### src/rtl/cpu_defs.sv
// rtl/cpu_defs.sv - opcodes, state encodings and datapath select codes for the multicycle control unit
package cpu_defs;

    localparam int OPW    = 6;
    localparam int ALUOPW = 3;

    localparam logic [OPW-1:0] OP_ADD   = 6'b000000;
    localparam logic [OPW-1:0] OP_SUB   = 6'b000001;
    localparam logic [OPW-1:0] OP_ADDIU = 6'b000010;
    localparam logic [OPW-1:0] OP_AND   = 6'b010000;
    localparam logic [OPW-1:0] OP_ANDI  = 6'b010001;
    localparam logic [OPW-1:0] OP_ORI   = 6'b010010;
    localparam logic [OPW-1:0] OP_XORI  = 6'b010011;
    localparam logic [OPW-1:0] OP_SLL   = 6'b011000;
    localparam logic [OPW-1:0] OP_SLT   = 6'b100111;
    localparam logic [OPW-1:0] OP_SLTI  = 6'b100110;
    localparam logic [OPW-1:0] OP_SW    = 6'b110000;
    localparam logic [OPW-1:0] OP_LW    = 6'b110001;
    localparam logic [OPW-1:0] OP_BEQ   = 6'b110100;
    localparam logic [OPW-1:0] OP_BNE   = 6'b110101;
    localparam logic [OPW-1:0] OP_BLTZ  = 6'b110110;
    localparam logic [OPW-1:0] OP_J     = 6'b111000;
    localparam logic [OPW-1:0] OP_JR    = 6'b111001;
    localparam logic [OPW-1:0] OP_JAL   = 6'b111010;
    localparam logic [OPW-1:0] OP_HALT  = 6'b111111;

    typedef enum logic [2:0] {
        ST_IF     = 3'b000,
        ST_ID     = 3'b001,
        ST_EXE_LS = 3'b010,
        ST_MEM    = 3'b011,
        ST_WB_LD  = 3'b100,
        ST_EXE_BR = 3'b101,
        ST_EXE_AL = 3'b110,
        ST_WB_AL  = 3'b111
    } state_e;

    localparam logic [ALUOPW-1:0] ALU_ADD = 3'b000;
    localparam logic [ALUOPW-1:0] ALU_SUB = 3'b001;
    localparam logic [ALUOPW-1:0] ALU_SLL = 3'b010;
    localparam logic [ALUOPW-1:0] ALU_OR  = 3'b011;
    localparam logic [ALUOPW-1:0] ALU_AND = 3'b100;
    localparam logic [ALUOPW-1:0] ALU_SLT = 3'b110;
    localparam logic [ALUOPW-1:0] ALU_XOR = 3'b111;

    localparam logic [1:0] EXT_SHAMT = 2'b00;
    localparam logic [1:0] EXT_ZERO  = 2'b01;
    localparam logic [1:0] EXT_SIGN  = 2'b10;

    localparam logic [1:0] PC_NEXT   = 2'b00;
    localparam logic [1:0] PC_BRANCH = 2'b01;
    localparam logic [1:0] PC_RS     = 2'b10;
    localparam logic [1:0] PC_JUMP   = 2'b11;

    localparam logic [1:0] RD_RA = 2'b00;
    localparam logic [1:0] RD_RT = 2'b01;
    localparam logic [1:0] RD_RD = 2'b10;

    typedef enum logic [2:0] {
        CL_ALU,
        CL_LS,
        CL_BR,
        CL_JMP,
        CL_HALT,
        CL_UNDEF
    } op_class_e;

    // Instruction family decides the path through the FSM after ID.
    function automatic op_class_e op_class(input logic [OPW-1:0] op);
        op_class_e c;
        case (op)
            OP_ADD, OP_SUB, OP_ADDIU, OP_AND, OP_ANDI, OP_ORI,
            OP_XORI, OP_SLL, OP_SLT, OP_SLTI: c = CL_ALU;
            OP_SW, OP_LW:                     c = CL_LS;
            OP_BEQ, OP_BNE, OP_BLTZ:          c = CL_BR;
            OP_J, OP_JR, OP_JAL:              c = CL_JMP;
            OP_HALT:                          c = CL_HALT;
            default:                          c = CL_UNDEF;
        endcase
        return c;
    endfunction

endpackage

### src/rtl/multicycle_ctrl_if.sv
// rtl/multicycle_ctrl_if.sv - control unit bundle between IR/ALU flags and the datapath selects
interface multicycle_ctrl_if;
    import cpu_defs::*;

    logic [OPW-1:0]    opcode;
    logic              zero;
    logic              sign;
    logic [2:0]        state;
    logic              PCWre;
    logic              IRWre;
    logic              InsMemRW;
    logic              mRD;
    logic              mWR;
    logic              RegWre;
    logic [1:0]        RegDst;
    logic              WrRegDSrc;
    logic              DBDataSrc;
    logic              ALUSrcA;
    logic              ALUSrcB;
    logic [1:0]        ExtSel;
    logic [1:0]        PCSrc;
    logic [ALUOPW-1:0] ALUOp;

    modport master (
        input  opcode, zero, sign,
        output state, PCWre, IRWre, InsMemRW, mRD, mWR, RegWre, RegDst,
               WrRegDSrc, DBDataSrc, ALUSrcA, ALUSrcB, ExtSel, PCSrc, ALUOp
    );

    modport slave (
        output opcode, zero, sign,
        input  state, PCWre, IRWre, InsMemRW, mRD, mWR, RegWre, RegDst,
               WrRegDSrc, DBDataSrc, ALUSrcA, ALUSrcB, ExtSel, PCSrc, ALUOp
    );

endinterface

### src/rtl/ctrl_decode.sv
// rtl/ctrl_decode.sv - combinational decode of state, opcode and ALU flags into datapath controls
module ctrl_decode
    import cpu_defs::*;
(
    input  state_e            state_i,
    input  logic [OPW-1:0]    opcode_i,
    input  logic              zero_i,
    input  logic              sign_i,
    output logic              pc_wre_o,
    output logic              ir_wre_o,
    output logic              ins_mem_rw_o,
    output logic              m_rd_o,
    output logic              m_wr_o,
    output logic              reg_wre_o,
    output logic [1:0]        reg_dst_o,
    output logic              wr_reg_d_src_o,
    output logic              db_data_src_o,
    output logic              alu_src_a_o,
    output logic              alu_src_b_o,
    output logic [1:0]        ext_sel_o,
    output logic [1:0]        pc_src_o,
    output logic [ALUOPW-1:0] alu_op_o
);

    op_class_e cls;
    logic      taken;

    assign cls = op_class(opcode_i);

    always_comb begin
        taken = 1'b0;
        case (opcode_i)
            OP_BEQ:  taken = zero_i;
            OP_BNE:  taken = ~zero_i;
            OP_BLTZ: taken = sign_i;
            default: taken = 1'b0;
        endcase
    end

    // Strobes: PC advances only in each instruction's final state, so HALT and
    // undefined opcodes never move the PC.
    always_comb begin
        pc_wre_o      = 1'b0;
        m_rd_o        = 1'b0;
        m_wr_o        = 1'b0;
        reg_wre_o     = 1'b0;
        db_data_src_o = 1'b0;
        ir_wre_o      = (state_i == ST_IF);
        ins_mem_rw_o  = (state_i == ST_IF);
        case (state_i)
            ST_ID: begin
                pc_wre_o  = (cls == CL_JMP);
                reg_wre_o = (opcode_i == OP_JAL);
            end
            ST_EXE_BR: pc_wre_o = 1'b1;
            ST_MEM: begin
                pc_wre_o = (opcode_i == OP_SW);
                m_rd_o   = (opcode_i == OP_LW);
                m_wr_o   = (opcode_i == OP_SW);
            end
            ST_WB_AL: begin
                pc_wre_o  = 1'b1;
                reg_wre_o = 1'b1;
            end
            ST_WB_LD: begin
                pc_wre_o      = 1'b1;
                reg_wre_o     = 1'b1;
                db_data_src_o = 1'b1;
            end
            default: ;
        endcase
    end

    always_comb begin
        ext_sel_o      = EXT_SIGN;
        alu_op_o       = ALU_ADD;
        alu_src_a_o    = 1'b0;
        alu_src_b_o    = 1'b0;
        reg_dst_o      = RD_RT;
        wr_reg_d_src_o = 1'b1;
        pc_src_o       = PC_NEXT;
        case (opcode_i)
            OP_ADD:   reg_dst_o = RD_RD;
            OP_SUB: begin
                alu_op_o  = ALU_SUB;
                reg_dst_o = RD_RD;
            end
            OP_ADDIU: alu_src_b_o = 1'b1;
            OP_AND: begin
                alu_op_o  = ALU_AND;
                reg_dst_o = RD_RD;
            end
            OP_ANDI: begin
                alu_op_o    = ALU_AND;
                ext_sel_o   = EXT_ZERO;
                alu_src_b_o = 1'b1;
            end
            OP_ORI: begin
                alu_op_o    = ALU_OR;
                ext_sel_o   = EXT_ZERO;
                alu_src_b_o = 1'b1;
            end
            OP_XORI: begin
                alu_op_o    = ALU_XOR;
                ext_sel_o   = EXT_ZERO;
                alu_src_b_o = 1'b1;
            end
            OP_SLL: begin
                alu_op_o    = ALU_SLL;
                ext_sel_o   = EXT_SHAMT;
                alu_src_a_o = 1'b1;
                reg_dst_o   = RD_RD;
            end
            OP_SLT: begin
                alu_op_o  = ALU_SLT;
                reg_dst_o = RD_RD;
            end
            OP_SLTI: begin
                alu_op_o    = ALU_SLT;
                alu_src_b_o = 1'b1;
            end
            OP_SW, OP_LW: alu_src_b_o = 1'b1;
            OP_BEQ, OP_BNE, OP_BLTZ: begin
                alu_op_o = ALU_SUB;
                pc_src_o = (taken && state_i == ST_EXE_BR) ? PC_BRANCH : PC_NEXT;
            end
            OP_J:  pc_src_o = PC_JUMP;
            OP_JR: pc_src_o = PC_RS;
            OP_JAL: begin
                pc_src_o       = PC_JUMP;
                reg_dst_o      = RD_RA;
                wr_reg_d_src_o = 1'b0;
            end
            default: ;
        endcase
    end

endmodule

### src/rtl/multicycle_ctrl.sv
// rtl/multicycle_ctrl.sv - multicycle CPU control FSM: state register and instruction sequencing
module multicycle_ctrl
    import cpu_defs::*;
(
    input  logic              CLK,
    input  logic              Reset,
    multicycle_ctrl_if.master bus
);

    state_e    state_q;
    state_e    state_d;
    op_class_e op_cls;

    assign op_cls    = op_class(bus.opcode);
    assign bus.state = state_q;

    always_ff @(posedge CLK or negedge Reset) begin
        if (!Reset) begin
            state_q <= ST_IF;
        end else begin
            state_q <= state_d;
        end
    end

    // HALT parks in ID; undefined opcodes fall back to IF as a NOP.
    always_comb begin
        state_d = ST_IF;
        case (state_q)
            ST_IF: state_d = ST_ID;
            ST_ID: begin
                case (op_cls)
                    CL_HALT: state_d = ST_ID;
                    CL_BR:   state_d = ST_EXE_BR;
                    CL_LS:   state_d = ST_EXE_LS;
                    CL_ALU:  state_d = ST_EXE_AL;
                    default: state_d = ST_IF;
                endcase
            end
            ST_EXE_AL: state_d = ST_WB_AL;
            ST_EXE_LS: state_d = ST_MEM;
            ST_MEM:    state_d = (bus.opcode == OP_LW) ? ST_WB_LD : ST_IF;
            default:   state_d = ST_IF;
        endcase
    end

    ctrl_decode u_decode (
        .state_i        (state_q),
        .opcode_i       (bus.opcode),
        .zero_i         (bus.zero),
        .sign_i         (bus.sign),
        .pc_wre_o       (bus.PCWre),
        .ir_wre_o       (bus.IRWre),
        .ins_mem_rw_o   (bus.InsMemRW),
        .m_rd_o         (bus.mRD),
        .m_wr_o         (bus.mWR),
        .reg_wre_o      (bus.RegWre),
        .reg_dst_o      (bus.RegDst),
        .wr_reg_d_src_o (bus.WrRegDSrc),
        .db_data_src_o  (bus.DBDataSrc),
        .alu_src_a_o    (bus.ALUSrcA),
        .alu_src_b_o    (bus.ALUSrcB),
        .ext_sel_o      (bus.ExtSel),
        .pc_src_o       (bus.PCSrc),
        .alu_op_o       (bus.ALUOp)
    );

endmodule

### src/flat_wrapper.sv
// flat-port wrapper written by rule: the top's interface ports become plain ports
module multicycle_ctrl_flat import cpu_defs::*;
  (CLK, Reset, bus_opcode, bus_zero, bus_sign, bus_state, bus_PCWre, bus_IRWre, bus_InsMemRW, bus_mRD, bus_mWR, bus_RegWre, bus_RegDst, bus_WrRegDSrc, bus_DBDataSrc, bus_ALUSrcA, bus_ALUSrcB, bus_ExtSel, bus_PCSrc, bus_ALUOp);
  multicycle_ctrl_if bus_i ();
  input  logic CLK;
  input  logic Reset;
  input wire logic [$bits(bus_i.opcode)-1:0] bus_opcode;
  input wire logic [$bits(bus_i.zero)-1:0] bus_zero;
  input wire logic [$bits(bus_i.sign)-1:0] bus_sign;
  output wire logic [$bits(bus_i.state)-1:0] bus_state;
  output wire logic [$bits(bus_i.PCWre)-1:0] bus_PCWre;
  output wire logic [$bits(bus_i.IRWre)-1:0] bus_IRWre;
  output wire logic [$bits(bus_i.InsMemRW)-1:0] bus_InsMemRW;
  output wire logic [$bits(bus_i.mRD)-1:0] bus_mRD;
  output wire logic [$bits(bus_i.mWR)-1:0] bus_mWR;
  output wire logic [$bits(bus_i.RegWre)-1:0] bus_RegWre;
  output wire logic [$bits(bus_i.RegDst)-1:0] bus_RegDst;
  output wire logic [$bits(bus_i.WrRegDSrc)-1:0] bus_WrRegDSrc;
  output wire logic [$bits(bus_i.DBDataSrc)-1:0] bus_DBDataSrc;
  output wire logic [$bits(bus_i.ALUSrcA)-1:0] bus_ALUSrcA;
  output wire logic [$bits(bus_i.ALUSrcB)-1:0] bus_ALUSrcB;
  output wire logic [$bits(bus_i.ExtSel)-1:0] bus_ExtSel;
  output wire logic [$bits(bus_i.PCSrc)-1:0] bus_PCSrc;
  output wire logic [$bits(bus_i.ALUOp)-1:0] bus_ALUOp;
  assign bus_i.opcode = bus_opcode;
  assign bus_i.zero = bus_zero;
  assign bus_i.sign = bus_sign;
  assign bus_state = bus_i.state;
  assign bus_PCWre = bus_i.PCWre;
  assign bus_IRWre = bus_i.IRWre;
  assign bus_InsMemRW = bus_i.InsMemRW;
  assign bus_mRD = bus_i.mRD;
  assign bus_mWR = bus_i.mWR;
  assign bus_RegWre = bus_i.RegWre;
  assign bus_RegDst = bus_i.RegDst;
  assign bus_WrRegDSrc = bus_i.WrRegDSrc;
  assign bus_DBDataSrc = bus_i.DBDataSrc;
  assign bus_ALUSrcA = bus_i.ALUSrcA;
  assign bus_ALUSrcB = bus_i.ALUSrcB;
  assign bus_ExtSel = bus_i.ExtSel;
  assign bus_PCSrc = bus_i.PCSrc;
  assign bus_ALUOp = bus_i.ALUOp;
  multicycle_ctrl u_core (.CLK(CLK), .Reset(Reset), .bus(bus_i));
endmodule
### config.mk
export PLATFORM = ihp-sg13g2
export DESIGN_NAME = multicycle_ctrl_flat
export DESIGN_NICKNAME = d
export VERILOG_FILES = /design/src/rtl/cpu_defs.sv /design/src/rtl/multicycle_ctrl_if.sv /design/src/rtl/ctrl_decode.sv /design/src/rtl/multicycle_ctrl.sv /design/src/flat_wrapper.sv
export SDC_FILE = /design/constraint.sdc
export NUM_CORES = 1
export LEC_CHECK = 0
export BUFFER_PORTS_ARGS = -buffer_cell sg13g2_buf_2
export CORE_AREA = 18 18 81 84
export DETAILED_ROUTE_END_ITERATION = 8
export DIE_AREA = 0 0 99 102
export SYNTH_ARGS = -nofsm -noshare
export SYNTH_HDL_FRONTEND = slang
export SYNTH_HIERARCHICAL = 1
export SYNTH_SLANG_ARGS = --single-unit
### constraint.sdc
create_clock -name CLK -period 0.9 [get_ports CLK]
set_input_delay 0.09 -clock CLK [delete_from_list [all_inputs] [get_ports CLK]]
set_output_delay 0.09 -clock CLK [all_outputs]
set_load 0.05 [all_outputs]
# Word level (Yosys, flattened, before mapping)
# Memories as Yosys holds them, arrays and structs flattened.
# Cells that the tools add are included.
# Widths: inputs -> output; s select.
[totals] mem_bits_ro=384 reg_bits=3 latch_bits=0 mem_count=2 ramBits=0 output_inout_bits=22
[memory_table] name="(no name shown)" words=64 word_bits=3 read_ports=1 rd_clocked_by_memory_dff=0 wr=0 line_no="cpu_defs.sv:71" text="case (op)"
[memory_table] name="(no name shown)" words=64 word_bits=3 read_ports=1 rd_clocked_by_memory_dff=0 wr=0 line_no="cpu_defs.sv:71"
[op_classes] eq_ne=28 order_cmp=0 reduce_logical=14 mul=0 bitwise_logic=1 div_mod_pow=0 shifts=0 mux=17 add_sub_neg=0
[op_table] operator="$eq 6x6->1 const B" n=10
[op_table] operator="$eq 6x5->1 const B" n=5
[op_table] operator="$pmux 3 s6" n=1
[op_table] operator="$eq 3x3->1 const B" n=5
[op_table] operator="$pmux 3 s5" n=1
[op_table] operator="$eq 3x2->1 const B" n=4
[op_table] operator="$pmux 3 s4" n=1
[op_table] operator="$reduce_or 3->1" n=3
[op_table] operator="$pmux 2 s2" n=2
[op_table] operator="$reduce_or 2->1" n=4
[op_table] operator="$mux 1" n=7
[op_table] operator="$reduce_or 7->1" n=1
[op_table] operator="$eq 3x1->1 const B" n=2
[op_table] operator="$eq 6x1->1 const B" n=1
[op_table] operator="$eq 6x2->1 const B" n=1
[op_table] operator="$logic_not 3->1" n=2
[op_table] operator="$logic_not 6->1" n=1
[op_table] operator="$pmux 1 s3" n=2
[op_table] operator="$pmux 2 s3" n=1
[op_table] operator="$reduce_or 5->1" n=1
[op_table] operator="$reduce_or 4->1" n=1
[op_table] operator="$mux 3" n=1
[op_table] operator="$pmux 1 s2" n=1
[op_table] operator="$logic_and 1x1->1" n=1
[op_table] operator="$not 1->1" n=1

# Logic depth before layout (Yosys ltp)
[depth] ltp_word=5 mapped_depth=6 mapped_depth_nobuf=5

# Cells and area by module
# The synthesis kept the hierarchy.
[modules_own_cells] mod="ctrl_decode" area_each_um2=713.0 n_inst=1 cells_each=69
[modules_own_cells] mod="multicycle_ctrl" area_each_um2=553.3 n_inst=1 cells_each=43

# Worst setup path after synthesis
# No wires, ideal clock.
[synth_timing] path_type="input-to-output" from="in bus_opcode[5]" to="out bus_PCWre" path_stages=5 slack_ns=-0.562 n_path_buf=1 required_ns=0.810 arrival_ns=1.372 cell_sequence="buf_8 -> inv_1 -> nor4_1 -> a22oi_1 -> nand2b_1"
[synth_via] elab_chain_len=3 elab_cells_between_ends=4 classes_between="eq/ne (2); mux (1); memory (1)"
[synth_rtl] element="start: declaration" line_no="flat_wrapper.sv:7" text="input wire logic [$bits(bus_i.opcode)-1:0] bus_opcode;"
[synth_rtl] element="$mem_v2 64x3"
[synth_rtl] element="$eq 3x2->1" line_no="ctrl_decode.sv:52" text="pc_wre_o = (cls == CL_JMP);"
[synth_rtl] element="$pmux 1 s3 (*)" line_no="ctrl_decode.sv:50" text="case (state_i)"
[synth_rtl] element="end: declaration" line_no="flat_wrapper.sv:11" text="output wire logic [$bits(bus_i.PCWre)-1:0] bus_PCWre;"
# Mark *: on every way between the ends. The rest lies on a longest branch, timed or not.

# Final worst setup path
[layout_timing] from="reg u_core.state_q[0], in the netlist u_core/bus.state[0]" to="out bus_PCSrc[0]"
[layout_via] elab_chain_len=4
[layout_rtl] element="start: declaration" line_no="multicycle_ctrl.sv:10" text="state_e state_q;"
[layout_rtl] element="start signal: assignment" line_no="multicycle_ctrl.sv:21" text="state_q <= state_d;"
[layout_rtl] element="$eq 3x3->1" line_no="ctrl_decode.sv:125" text="pc_src_o = (taken && state_i == ST_EXE_BR) ? PC_BRANCH : PC_NEXT;"
[layout_rtl] element="$logic_and 1x1->1" line_no="ctrl_decode.sv:125"
[layout_rtl] element="$mux 1" line_no="ctrl_decode.sv:125"
[layout_rtl] element="$pmux 2 s3" line_no="ctrl_decode.sv:82" text="case (opcode_i)"
[layout_rtl] element="end: declaration" line_no="flat_wrapper.sv:23" text="output wire logic [$bits(bus_i.PCSrc)-1:0] bus_PCSrc;"
# No other way between the ends.

==> run metrics <==
total track usage=0.0506; max reg flops=3; DR WL/cell=20.6 µm; DRT iter0 DRCs=58; CP Launch Point=u_core/bus.state[0]; crit path DAT=0.94 ns; critical path class=reg -> out; Core Area=0.00401 mm²; clock buffer depth=2; CTS HTree Levels=1; Avg Cell Area, Syn=11.3 µm²; pin count of the biggest net entering global routing=9; DRC viols=0; Finished Layout Cells=197; hold buffers post-CTS=0; Crit. End Element=output pin; Cell Rows=17; DP HPWL=3000 µm; worst vdd ir=1980 µV; crit start category=flop; total length of routed wires=4070 µm; design area=0.00229 mm²; antenna violations before repair=0; combinational cell fraction of total power=0.699; RSZ-0062 raised after global routing=true; Via density=5.43; Seq cells post-synth=3; vias in the first global route=1,022; pwr dens=567 mW/mm²; Final min period=1.03 ns; worst skew pair latency=0.14 ns; first-pass GRT wire length=6000 µm; Cell variety after synth=29; DR WL Metal4=101 µm; Clock Sinks=3; Initial DRT Pass Iterations=4; Final WS setup=-0.127 ns; reg2reg setup slack=0.02 ns; worst r2r dst=u_core/bus.state[2]; Final ANT Viol Nets=0; MaxCap Viol Count=0; DIE AREA=0.0101 mm²; Metal3 Wirelength=1520 µm; dpl cell area=0.00188 mm²; Worst slew margin=0.935; Yosys Warn Count=5; initial core utilization=0.316; Lkg Pwr=128 nW; Worst Clk Skew=0.00287 ns; Crit path required time=0.81 ns; Clk network pwr share=0.088; Area Overhead vs Synth=81.1%; CP max FO=2; mapped cell area=0.00127 mm²; hold crit path type=in -> async; Int Pwr=699 µW; share of layout cells above drive strength 1=0.386; Die Y-Extent=102 µm; GP Congestion=0.460; Metal2 wire length=2440 µm; global route overflow=0; R2R cell count=6; sequential fraction of design power=0.213; syn_nets=122; Layout Nets=208; register area share after synthesis=0.116; period utilization=1.14; antenna cells=0; crit path to=bus_PCSrc[0]; Mapped Cells=112; final hold vios=0; port buffer count=31; reg2reg start=u_core/bus.state[2]; Post-Place Cells=185; worst-margin pin slew=0.162 ns; fillers=226; clk slew on worst S/H paths=0.03 ns; tap cells=0; Vias=1,070; Final Max Tran Viols=0; CTS tree=built; failing checks=negative setup slack; root buf cell=buf_2; die width=99 µm; top layer reached by signal wires=Metal4; Fin Hold WS=0.131 ns; Fmax=973 MHz; sw power=601 µW; status=finished, violations left; Pwr Total=1.30 mW; CTS buffer count=3; endpoints failing setup=5; max-fanout violation count=0; Top Ports=32; switching share of power=0.462
-- power groups by stage --
| stage | Clock (mW) | Combinational, mW | Sequential, mW |
|---|---|---|---|
| after floorplan | 0 | 0.428 | 0.397 |
| after CTS | 0.118 | 0.824 | 0.281 |
| final | 0.115 | 0.908 | 0.277 |
| after detailed placement | 0 | 0.734 | 0.288 |
| after global routing | 0.128 | 0.971 | 0.281 |
| after global placement | 0 | 0.721 | 0.287 |
-- cell usage in the layout, fill, tap and decap left out, types with 3 or more instances in the layout --
master / netlist / final
a21o_1: 4 / 3
a21oi_1: 5 / 4
a22oi_1: 3 / 3
buf_1: 1 / 40
buf_2: 0 / 25
buf_4: 1 / 8
buf_8: 2 / 16
dfrbpq_2: 0 / 3
inv_1: 8 / 8
nand2_1: 12 / 10
nand2b_1: 14 / 12
nand3_1: 4 / 4
nor2_1: 6 / 3
nor2_2: 0 / 3
nor2b_1: 3 / 3
nor3_2: 0 / 5
nor4_2: 1 / 5
o21ai_1: 12 / 12
or2_1: 3 / 3
-- layout make-up --
class | count | area, µm² | share of cell area
inverter | 8 | 45.4 | 0.0198
timing repair buffer | 86 | 983 | 0.429
clock buffer | 3 | 27.2 | 0.0119
sequential | 3 | 152 | 0.0665
multi-input combinational | 96 | 1080 | 0.471
clock inverter | 1 | 5.44 | 0.00237
-- through the flow --
stage	util	TNS, ns	setup WS [ns]
3_3_place_gp	0.470	-0.143	-0.0400
4_1_cts	0.519	-0.346	-0.124
3_5_place_dp	0.470	-0.286	-0.0666
6_report	0.572	-0.433	-0.127
2_1_floorplan	-	-0.428	-0.225
5_1_grt	0.572	-0.816	-0.185
-- synth_stat cells --
cell	n	area [µm²]
and2_1	3	27.2
nand2_1	12	87.1
buf_4	1	14.5
or4_1	1	14.5
mux2_2	2	39.9
nand2b_1	14	127
nor4_2	1	21.8
mux2_1	2	36.3
nor3_1	6	54.4
nand4_1	2	21.8
a21o_1	4	50.8
nor2b_1	3	27.2
nor4_1	5	54.4
a221oi_1	1	14.5
and3_1	2	25.4
a21oi_1	5	45.4
buf_1	1	7.26
or2_1	3	27.2
or3_2	1	14.5
buf_16	1	45.4
nor2_1	6	43.5
dfrbpq_1	3	147
a22oi_1	3	32.5
o21ai_1	12	109
inv_1	8	43.5
nand3_1	4	36.3
nand3b_1	2	25.4
or3_1	2	25.4
buf_8	2	47.2
-- layer usage --
metal | vias to the layer above | track usage
Metal1 | 572 | -
Metal3 | 30 | 0.0725
Metal4 | 0 | 0
Metal5 | - | 0
Metal2 | 468 | 0.136
-- what timing repair did --
item	CTS	global route
pin swaps	2	7
resized for setup	19	25
endpoints found under the setup margin	10	18
setup buffers	3	5
-- logic make-up (layout without fill, tap and decap cells) --
group | count (synthesis) | count (layout) | share of synthesized area
multiplexers | 4 | 4 | 0.0602
AO/OA/AOI/OAI | 25 | 25 | 0.199
buffers and inverters | 13 | 98 | 0.125
AND/OR/NAND/NOR | 67 | 67 | 0.500
flip-flops | 3 | 3 | 0.116
-- critical path, cell delays in order, from the launching register on --
cell      delay [ns]
dfrbpq_2        0.19
nand3b_1        0.12
buf_1           0.10
nor4_2          0.11
o21ai_1         0.08
o21ai_1         0.06
buf_4           0.15
-- worst min path at each step --
stage / slack, ns / depth (start not counted) / endpoint / startpoint
after floorplan: 0.19 / 0 / u_core/bus.state[0] / Reset
after global placement: 0.27 / 1 / u_core/bus.state[0] / Reset
after detailed placement: 0.27 / 1 / u_core/bus.state[0] / Reset
after CTS: 0.13 / 1 / u_core/bus.state[1] / Reset
after global routing: 0.12 / 1 / u_core/bus.state[1] / Reset
final: 0.13 / 1 / u_core/bus.state[1] / Reset
No activity file was read; power rests on OpenSTA's default activity.
